`src/rtl/timer_display_scan.sv`:
```
// Display back end for the count-down timer: snapshots hrs/mins/seconds, converts
// them to BCD, scans a 6-digit active-low 7-segment display and flags expiry.

module bcd_field (
  input  logic       CLK,
  input  logic       rst,
  input  logic [7:0] v,
  output logic [3:0] tens,
  output logic [3:0] ones
);
  // 4'hF encodes a dash for out-of-range values
  always_ff @(posedge CLK) begin
    if (rst) begin
      tens <= '0;
      ones <= '0;
    end else if (v > 8'd99) begin
      tens <= 4'hF;
      ones <= 4'hF;
    end else begin
      tens <= 4'(v / 8'd10);
      ones <= 4'(v % 8'd10);
    end
  end
endmodule

module timer_display_scan #(
  parameter int SCAN_DIV   = 4,
  parameter int BLINK_HALF = 250
) (
  input  logic       CLK,
  input  logic       rst,
  input  logic [7:0] seconds,
  input  logic [7:0] mins,
  input  logic [7:0] hrs,
  input  logic       Valid,
  output logic [6:0] seg,
  output logic [5:0] an,
  output logic       dp,
  output logic       expired,
  output logic       done
);
  localparam int DW = (SCAN_DIV   > 1) ? $clog2(SCAN_DIV)   : 1;
  localparam int BW = (BLINK_HALF > 1) ? $clog2(BLINK_HALF) : 1;

  typedef enum logic [1:0] {IDLE, ARMED, EXPIRED} state_t;

  state_t          state;
  logic [2:0][7:0] snap;       // [0]=seconds, [1]=mins, [2]=hrs
  logic            valid_d;
  logic [2:0][3:0] tens_d, ones_d;
  logic [3:0]      dsel;
  logic [DW-1:0]   div;
  logic [2:0]      idx;
  logic [BW-1:0]   blink_cnt;
  logic            phase;
  logic            scan_step, snap_zero, go_armed, go_exp, wrap, blank;

  function automatic logic [6:0] seg_code(input logic [3:0] d);
    case (d)
      4'd0:    seg_code = 7'h40;
      4'd1:    seg_code = 7'h79;
      4'd2:    seg_code = 7'h24;
      4'd3:    seg_code = 7'h30;
      4'd4:    seg_code = 7'h19;
      4'd5:    seg_code = 7'h12;
      4'd6:    seg_code = 7'h02;
      4'd7:    seg_code = 7'h78;
      4'd8:    seg_code = 7'h00;
      4'd9:    seg_code = 7'h10;
      default: seg_code = 7'h3F;
    endcase
  endfunction

  always_ff @(posedge CLK) begin
    if (rst) begin
      snap    <= '0;
      valid_d <= 1'b0;
    end else begin
      valid_d <= Valid;
      if (Valid) snap <= {hrs, mins, seconds};
    end
  end

  for (genvar g = 0; g < 3; g++) begin : g_bcd
    bcd_field u_bcd (
      .CLK  (CLK),
      .rst  (rst),
      .v    (snap[g]),
      .tens (tens_d[g]),
      .ones (ones_d[g])
    );
  end

  always_comb begin
    dsel = ones_d[0];
    case (idx)
      3'd1:    dsel = tens_d[0];
      3'd2:    dsel = ones_d[1];
      3'd3:    dsel = tens_d[1];
      3'd4:    dsel = ones_d[2];
      3'd5:    dsel = tens_d[2];
      default: dsel = ones_d[0];
    endcase
  end

  assign scan_step = (div == DW'(SCAN_DIV - 1));

  always_ff @(posedge CLK) begin
    if (rst) begin
      div <= '0;
      idx <= '0;
    end else if (scan_step) begin
      div <= '0;
      idx <= (idx == 3'd5) ? 3'd0 : idx + 3'd1;
    end else begin
      div <= div + 1'b1;
    end
  end

  // FSM acts one cycle after the snapshot so it sees the captured fields
  assign snap_zero = (snap == '0);
  assign go_armed  = valid_d && !snap_zero;
  assign go_exp    = valid_d && snap_zero && (state == ARMED);
  assign wrap      = (state == EXPIRED) && (blink_cnt == BW'(BLINK_HALF - 1));
  // blank follows the phase being written this edge, so blanking starts on the wrap edge
  assign blank     = (state == EXPIRED) && !go_armed && (phase ^ wrap);

  always_ff @(posedge CLK) begin
    if (rst) begin
      state     <= IDLE;
      blink_cnt <= '0;
      phase     <= 1'b0;
      expired   <= 1'b0;
      done      <= 1'b0;
      seg       <= 7'h7F;
      an        <= 6'h3F;
      dp        <= 1'b1;
    end else begin
      done    <= go_exp;
      expired <= go_exp || ((state == EXPIRED) && !go_armed);
      case (state)
        IDLE:    if (go_armed) state <= ARMED;
        ARMED:   if (go_exp) begin
                   state     <= EXPIRED;
                   blink_cnt <= '0;
                   phase     <= 1'b0;
                 end
        EXPIRED: if (go_armed) begin
                   state <= ARMED;
                 end else begin
                   blink_cnt <= wrap ? '0 : blink_cnt + 1'b1;
                   if (wrap) phase <= ~phase;
                 end
        default: state <= IDLE;
      endcase
      seg <= seg_code(dsel);
      an  <= blank ? 6'h3F : ~(6'd1 << idx);
      dp  <= blank || !((idx == 3'd2) || (idx == 3'd4));
    end
  end
endmodule

```
`config.mk`:
```
export PLATFORM = ihp-sg13g2
export DESIGN_NAME = timer_display_scan
export DESIGN_NICKNAME = d
export VERILOG_FILES = /design/src/rtl/timer_display_scan.sv
export SDC_FILE = /design/constraint.sdc
export NUM_CORES = 1
export LEC_CHECK = 0
export BUFFER_PORTS_ARGS = -buffer_cell sg13g2_buf_2
export CAP_MARGIN = 0
export CORE_MARGIN = 18
export CORE_UTILIZATION = 60
export CTS_CLUSTER_SIZE = 7
export DETAILED_ROUTE_END_ITERATION = 12
export PLACE_DENSITY_LB_ADDON = 0.25
export RECOVER_POWER = 100
export SLEW_MARGIN = 20
export SYNTH_ARGS = -nofsm -noshare
export SYNTH_HDL_FRONTEND = slang
export SYNTH_SLANG_ARGS = --single-unit
```
`constraint.sdc`:
```
create_clock -name CLK -period 1.75 [get_ports CLK]
set_clock_uncertainty 0.05 [all_clocks]
set_input_delay 0.2625 -clock CLK [delete_from_list [all_inputs] [get_ports CLK]]
set_output_delay 0.2625 -clock CLK [all_outputs]
set_load 0.01 [all_outputs]
```
==> impl_metrics.tcl, run 1 <==
set metrics [dict create \
    track_usage_pct 8.330 \
    worst_pin_slew_ns 0.4160 \
    syn-cell-area_mm2 0.009364 \
    grt_pass1_vias 4507 \
    synthesis.area_per_instance_um2 15.03 \
    avgRoutedWirePerCell_um 19.65 \
    status "finished with violations" \
    drive_above_1_share_pct 7.198 \
    insertion_delay_ns 0.33 \
    power_per_cell_area_mw_per_mm2 418.7 \
    finalHoldViolations 0 \
    hp-class "primary input to flip-flop" \
    synth_seq_cells 81 \
    setup_tns_ns 0 \
    grt_pass1_wl_um 25730 \
    ant_nets 0 \
    power_leakage_nw 335.5 \
    r2r_start "snap[21]$_SDFFE_PP0P_" \
    critical_path_class "flip-flop to flip-flop" \
    drv_fanout 1 \
    wl_metal4_um 671 \
    synth_cells 623 \
    dr.pass1.iters 4 \
    critical_path.max_fanout 8 \
    die_w_um 160.9 \
    routedLengthmetal2_um 8264 \
    cp-start-kind "flip-flop" \
    holdPathStages 3 \
    clockBufferDepth 2 \
    timing.fmax_ghz 0.6170 \
    vias 4563 \
    required_ns 1.91 \
    ios 43 \
    yosys.cell_types.count 39 \
    portBuffers 42 \
    dieArea_mm2 0.02590 \
    synth_flop_cell "dfrbpq_1" \
    antenna_found_initial 0 \
    worstPathArrival_ns 1.78 \
    drc 0 \
    diodes 0 \
    cts_buffers 17 \
    area_growth_pct 12.48 \
    overflow 0 \
    r2r_cells 8 \
    htree_levels 4 \
    drt-total-wl_um 15280 \
    post-route-period-util_pct 92.61 \
    slew_headroom_pct 83.41 \
    cts-root-buf "buf_4" \
    max_cap_viol_count 0 \
    p_total_mw 4.410 \
    grt_max_degree 17 \
    worstHoldStart "seconds[2]" \
    cp-end-kind "flip-flop" \
    viasPerCell 5.865 \
    drt_iter0_markers 350 \
    core_mm2 0.01504 \
    num_tap_cells 0 \
    die_h_um 160.9 \
    fin_nets 792 \
    finalMaxSlewViolations 0 \
    gp_congestion 0.4968 \
    finalSetupViolations 0 \
    ys_seq_area_share_pct 42.38 \
    finalCriticalPeriod_ns 1.621 \
    violations "fanout limit" \
    vdd_ir_drop_max_mv 5.828 \
    hold_path_end "snap[2]$_SDFFE_PP0P_" \
    rows 32 \
    layout_common_cells "dfrbpq_1 (81), tiehi (81), a21oi_1 (79), buf_1 (71), nand2_1 (57)" \
    rrSetupSlack_ns 0.13 \
    routed-wl-metal3_um 6337 \
    path_clk_slew_ns 0.03 \
    ys.warnings.count 1 \
    initial_core_util_pct 62.27 \
    cts_sinks 81 \
    top_layer "Metal5" \
    r2r-end "g_bcd[2].u_bcd.ones[3]$_SDFF_PP0_" \
    dpl.hpwl_um 12080 \
    grt_setup_unrepaired "false" \
    cts_tree "done" \
]
-- state kept, by name, summed over array words and instances, names as in the netlist --
signal / flops
blink_cnt: 8
idx: 3
snap: 24
phase: 1
state: 2
seg: 7
g_bcd.u_bcd.tens: 12
g_bcd.u_bcd.ones: 12
dp: 1
div: 2
done: 1
an: 6
expired: 1
valid_d: 1
-- per-stage QoR --
| step | utilization, % | worst slack (ns) | cells | instance area, um^2 | hold WS, ns |
|---|---|---|---|---|---|
| finish | 70.04 | 0.1293 | 778 | 10530 | 0.05244 |
| global route | 70.04 | 0.009702 | 778 | 10530 | 0.02150 |
| floorplan | - | 0.3402 | 703 | 9945 | 0.2137 |
| detailed placement | 67.19 | 0.1423 | 745 | 10100 | 0.2333 |
| global placement | 67.19 | 0.1650 | 745 | 10100 | 0.2269 |
| CTS | 70.34 | 0.1375 | 777 | 10580 | 0.02231 |
-- report_power, final --
part           internal, mW  switching [mW]
sequential             2.62          0.0488
clock                 0.715           0.502
combinational         0.230           0.295
total                  3.56           0.845
-- worst max-delay path by stage --
stage          cells past startpoint                  start                           endpoint
6_report                           8  snap[21]$_SDFFE_PP0P_  g_bcd[2].u_bcd.ones[3]$_SDFF_PP0_
5_1_grt                            8  snap[21]$_SDFFE_PP0P_  g_bcd[2].u_bcd.ones[2]$_SDFF_PP0_
4_1_cts                            7  snap[11]$_SDFFE_PP0P_          blink_cnt[6]$_SDFFE_PP0P_
3_5_place_dp                       7  snap[11]$_SDFFE_PP0P_          blink_cnt[6]$_SDFFE_PP0P_
3_3_place_gp                       8  snap[21]$_SDFFE_PP0P_  g_bcd[2].u_bcd.ones[2]$_SDFF_PP0_
2_1_floorplan                     10  snap[10]$_SDFFE_PP0P_          blink_cnt[3]$_SDFFE_PP0P_
-- Yosys cell counts, drive strengths merged (9+ instances only) --
master | instances | share of area, %
a21oi | 81 | 8.0
xnor2 | 16 | 2.5
nor3 | 15 | 1.6
nand2 | 57 | 4.4
mux2 | 16 | 3.1
buf | 54 | 6.6
inv | 28 | 1.6
nand3 | 24 | 2.3
a221oi | 11 | 1.7
nor2b | 24 | 2.5
a22oi | 18 | 2.1
dfrbpq | 81 | 42
nor2 | 42 | 3.3
nand3b | 9 | 1.2
o21ai | 34 | 3.3
nand2b | 40 | 3.9
a21o | 11 | 1.5
and2 | 23 | 2.2
-- repair_timing --
item                       in CTS  in global routing
setup buffers                   0                  1
gates resized for setup         0                  1
setup endpoints to repair       0                  7
hold buffers                    0                  0
-- cell type report --
cell class	count	area, um^2
Clock buffer	17	391.9
Clock inverter	15	81.65
Fill cell	721	4505
Inverter	28	154.2
Multi-Input combinational cell	459	4598
Sequential cell	81	3968
Tie cell	81	587.9
Timing Repair Buffer	97	751.2
-- layer usage --
layer   GRT usage [%]  up-vias
Metal1              -     2416
Metal2          22.21     1996
Metal3          12.25      149
Metal4        0.07027        2
Metal5              0        -
-- cell families (layout without fill, tap and decap cells) --
logic type	Yosys count	in the layout	share of synthesized area [%]
AND/OR/NAND/NOR	265	265	25.56
AO/OA/AOI/OAI	155	155	16.60
XOR/XNOR	21	21	3.255
other	1	81	0.07751
buffers and inverters	82	157	8.216
multiplexers	18	18	3.914
flip-flops	81	81	42.38
-- worst max-delay path, stage by stage, from the launching register on --
cell and delay, ns:
dfrbpq_1 0.25, buf_1 0.20, nor2b_1 0.25, xnor2_1 0.10, a221oi_1 0.13, or2_1 0.12
nand4_1 0.17, mux2_1 0.16, a21oi_1 0.07
(Power assumes the default switching activity.)
==> run 2: changes to the inputs <==
--- a/config.mk
+++ b/config.mk
@@ -16,4 +16,5 @@
 export SLEW_MARGIN = 20
 export SYNTH_ARGS = -nofsm -noshare
 export SYNTH_HDL_FRONTEND = slang
+export SYNTH_HIERARCHICAL = 1
 export SYNTH_SLANG_ARGS = --single-unit
==> run 2 against run 1 <==
Against the previous run:
- the flow still finishes with violations (fanout limit)
- hold slack better by 0.0018 ns
- global-route usage up 0.40 points
- register-to-register slack better by 0.02 ns
- final cell count up 5.0%
- largest power group unchanged
==> impl_metrics.tcl, run 2 <==
set metrics [dict create \
    drt_iter0_markers 321 \
    ios 43 \
    synth_flop_cell "dfrbpq_1" \
    dieArea_mm2 0.02616 \
    cp-end-kind "flip-flop" \
    vias 4876 \
    crit_buf_inv 6 \
    crit_cells 11 \
    die_w_um 161.7 \
    avgRoutedWirePerCell_um 20.01 \
    die_h_um 161.7 \
    syn-cell-area_mm2 0.009486 \
    seqCellArea_mm2 0.003968 \
    status "finished with violations" \
    hold_ws_ns 0.05428 \
    fin_nets 831 \
    yosysMostFrequentCell "dfrbpq_1" \
    insertion_delay_ns 0.33 \
    track_usage_pct 8.734 \
    core_mm2 0.01563 \
    drc 0 \
    finalHoldViolations 0 \
    cts-root-buf "buf_4" \
    clockBufferDepth 2 \
    cp-start-kind "flip-flop" \
    gp_congestion 0.5232 \
    diodes 0 \
    synth_area_leaders "dfrbpq_1 (42%), a21oi_1 (5.5%), nand2_1 (4.7%)" \
    ys.warnings.count 6 \
    crit_chain "buf_1 > buf_4 > inv_8 > buf_1 > nor4_1 > or2_1 > a221oi_1 > buf_1 > buf_1 > mux2_2 > a21oi_1" \
    synth_comb_area_leader "simple AND/OR/NAND/NOR gates" \
    synth_commonest_cells "dfrbpq_1 (81), nand2_1 (61), a21oi_1 (57), nor2_1 (56), o21ai_1 (39)" \
    largest_reg_flops 24 \
    dpl.hpwl_um 12630 \
    slew_headroom_pct 85.21 \
    violations "fanout limit" \
    synth_seq_cells 81 \
    synth_top_area_share_pct 41.84 \
    cts_sinks 81 \
    yosys.cell_types.count 36 \
    initial_core_util_pct 60.70 \
    required_ns 1.90 \
    timing.fmax_ghz 0.6258 \
    portBuffers 42 \
    layout_common_cells "buf_1 (93), dfrbpq_1 (81), tiehi (81), nand2_1 (62), a21oi_1 (59)" \
    synth_compound_area_share_pct 15.52 \
    drive_above_1_share_pct 7.466 \
    yosys.area.top_type "dfrbpq_1" \
    synthesis.area_per_instance_um2 15.15 \
    rows 33 \
    viasPerCell 5.968 \
    cts_buffers 17 \
    htree_levels 4 \
    drt-total-wl_um 16350 \
    critical_path_class "flip-flop to flip-flop" \
    dr.pass1.iters 5 \
    grt_setup_unrepaired "false" \
    fillers 788 \
    max_cap_viol_count 0 \
    worstPathArrival_ns 1.75 \
    num_tap_cells 0 \
    grt_pass1_vias 4668 \
    cts_tree "done" \
    r2r_start "snap[4]$_SDFFE_PP0P_" \
    cp-startpoint "snap[4]$_SDFFE_PP0P_" \
    top_regs "snap (24), g_bcd.u_bcd/ones (12), g_bcd.u_bcd/tens (12)" \
    grt_pass1_wl_um 27310 \
    post-route-period-util_pct 91.31 \
    muxShareOfSynthArea_pct 3.348 \
    setup_tns_ns 0 \
    cp-endpoint "g_bcd[0].u_bcd/ones[3]$_SDFF_PP0_" \
    path_clk_slew_ns 0.04 \
    rrSetupSlack_ns 0.15 \
    multiInputGateArea_mm2 0.004634 \
    drv_fanout 1 \
    power_per_cell_area_mw_per_mm2 409.5 \
    cp_top_family "buffers and inverters" \
    grt_max_degree 17 \
    synth_xor_area_share_pct 2.602 \
    power_leakage_nw 351.4 \
    yosys.area_share.simple_pct 27.53 \
    synth_cells 626 \
    finalMaxSlewViolations 0 \
    finalCriticalPeriod_ns 1.598 \
    slowest_stage "dfrbpq_1" \
    overflow 0 \
    worstHoldStart "seconds[3]" \
    largest-register "snap" \
    area_growth_pct 14.14 \
    cpMostUsedCell "buf_1" \
    critical_path.max_fanout 8 \
    hold_buffers 0 \
    final_common_cell "buf_1" \
    vdd_ir_drop_max_mv 7.882 \
    cpPeakStageDelay_ns 0.19 \
    hp-class "primary input to flip-flop" \
    ys_seq_area_share_pct 41.84 \
    antenna_found_initial 0 \
    finalSetupViolations 0 \
    worst_pin_slew_ns 0.3709 \
    ant_nets 0 \
    r2r_cells 11 \
    r2r-end "g_bcd[0].u_bcd/ones[3]$_SDFF_PP0_" \
]
## run 2: metrics by stage
stage / setup slack (ns) / util, % / total power, mW / area, um^2 / cells
CTS: 0.1020 / 69.43 / 4.468 / 10850 / 814
global route: 0.01193 / 69.28 / 4.614 / 10830 / 817
global placement: 0.1334 / 66.40 / 3.219 / 10380 / 782
floorplan: 0.4460 / - / 3.115 / 10040 / 703
finish: 0.1521 / 69.28 / 4.434 / 10830 / 817
detailed placement: 0.06467 / 66.40 / 3.242 / 10380 / 782
## run 2: cells by family after synthesis
family	after synthesis
compound gates	144
mux	15
flops	81
xor+xnor	17
buf+inv	73
other cells	4
simple gates	292
## run 2: worst reg2reg max path, delay by kind of cell, from the launching register on
| family | cells | stage delay, ns |
|---|---|---|
| buf+inv | 6 | 0.69 |
| compound gates | 2 | 0.15 |
| simple gates | 2 | 0.28 |
| mux | 1 | 0.13 |
| flops | 1 | 0.19 |
## run 2: power breakdown
group / switching (mW) / internal, mW
Combinational: 0.318 / 0.236
Sequential: 0.0480 / 2.62
Clock: 0.497 / 0.714
Total: 0.863 / 3.57
## run 2: final cells by class
type,instances,share of cell area (%)
inverters,34,2.061
multi-input cells,468,42.80
clock buffers,17,3.620
flip-flops and latches,81,36.65
tie cells,81,5.430
clock inverters,15,0.7541
repair buffers,121,8.681
## run 2: worst min path at each step
stage,end,cells after the start
6_report,snap[3]$_SDFFE_PP0P_,3
3_5_place_dp,g_bcd[1].u_bcd/ones[0]$_SDFF_PP0_,2
5_1_grt,snap[22]$_SDFFE_PP0P_,3
3_3_place_gp,div[0]$_SDFF_PP0_,1
2_1_floorplan,div[0]$_SDFF_PP0_,1
4_1_cts,snap[19]$_SDFFE_PP0P_,3
## run 2: layer usage
metal / share of wire, % / global-route usage [%] / routed length [um]
Metal2: 55 / 24.13 / 8918
Metal3: 40 / 12.03 / 6528
Metal5: 0 / 0 / 0
Metal4: 5.5 / 0.2795 / 904
## run 2: repair_timing
| item | CTS | global route |
|---|---|---|
| gates resized for setup | 0 | 0 |
| hold endpoints to repair | 0 | 0 |
| setup buffers | 0 | 3 |
| endpoints found under the setup margin | 0 | 4 |
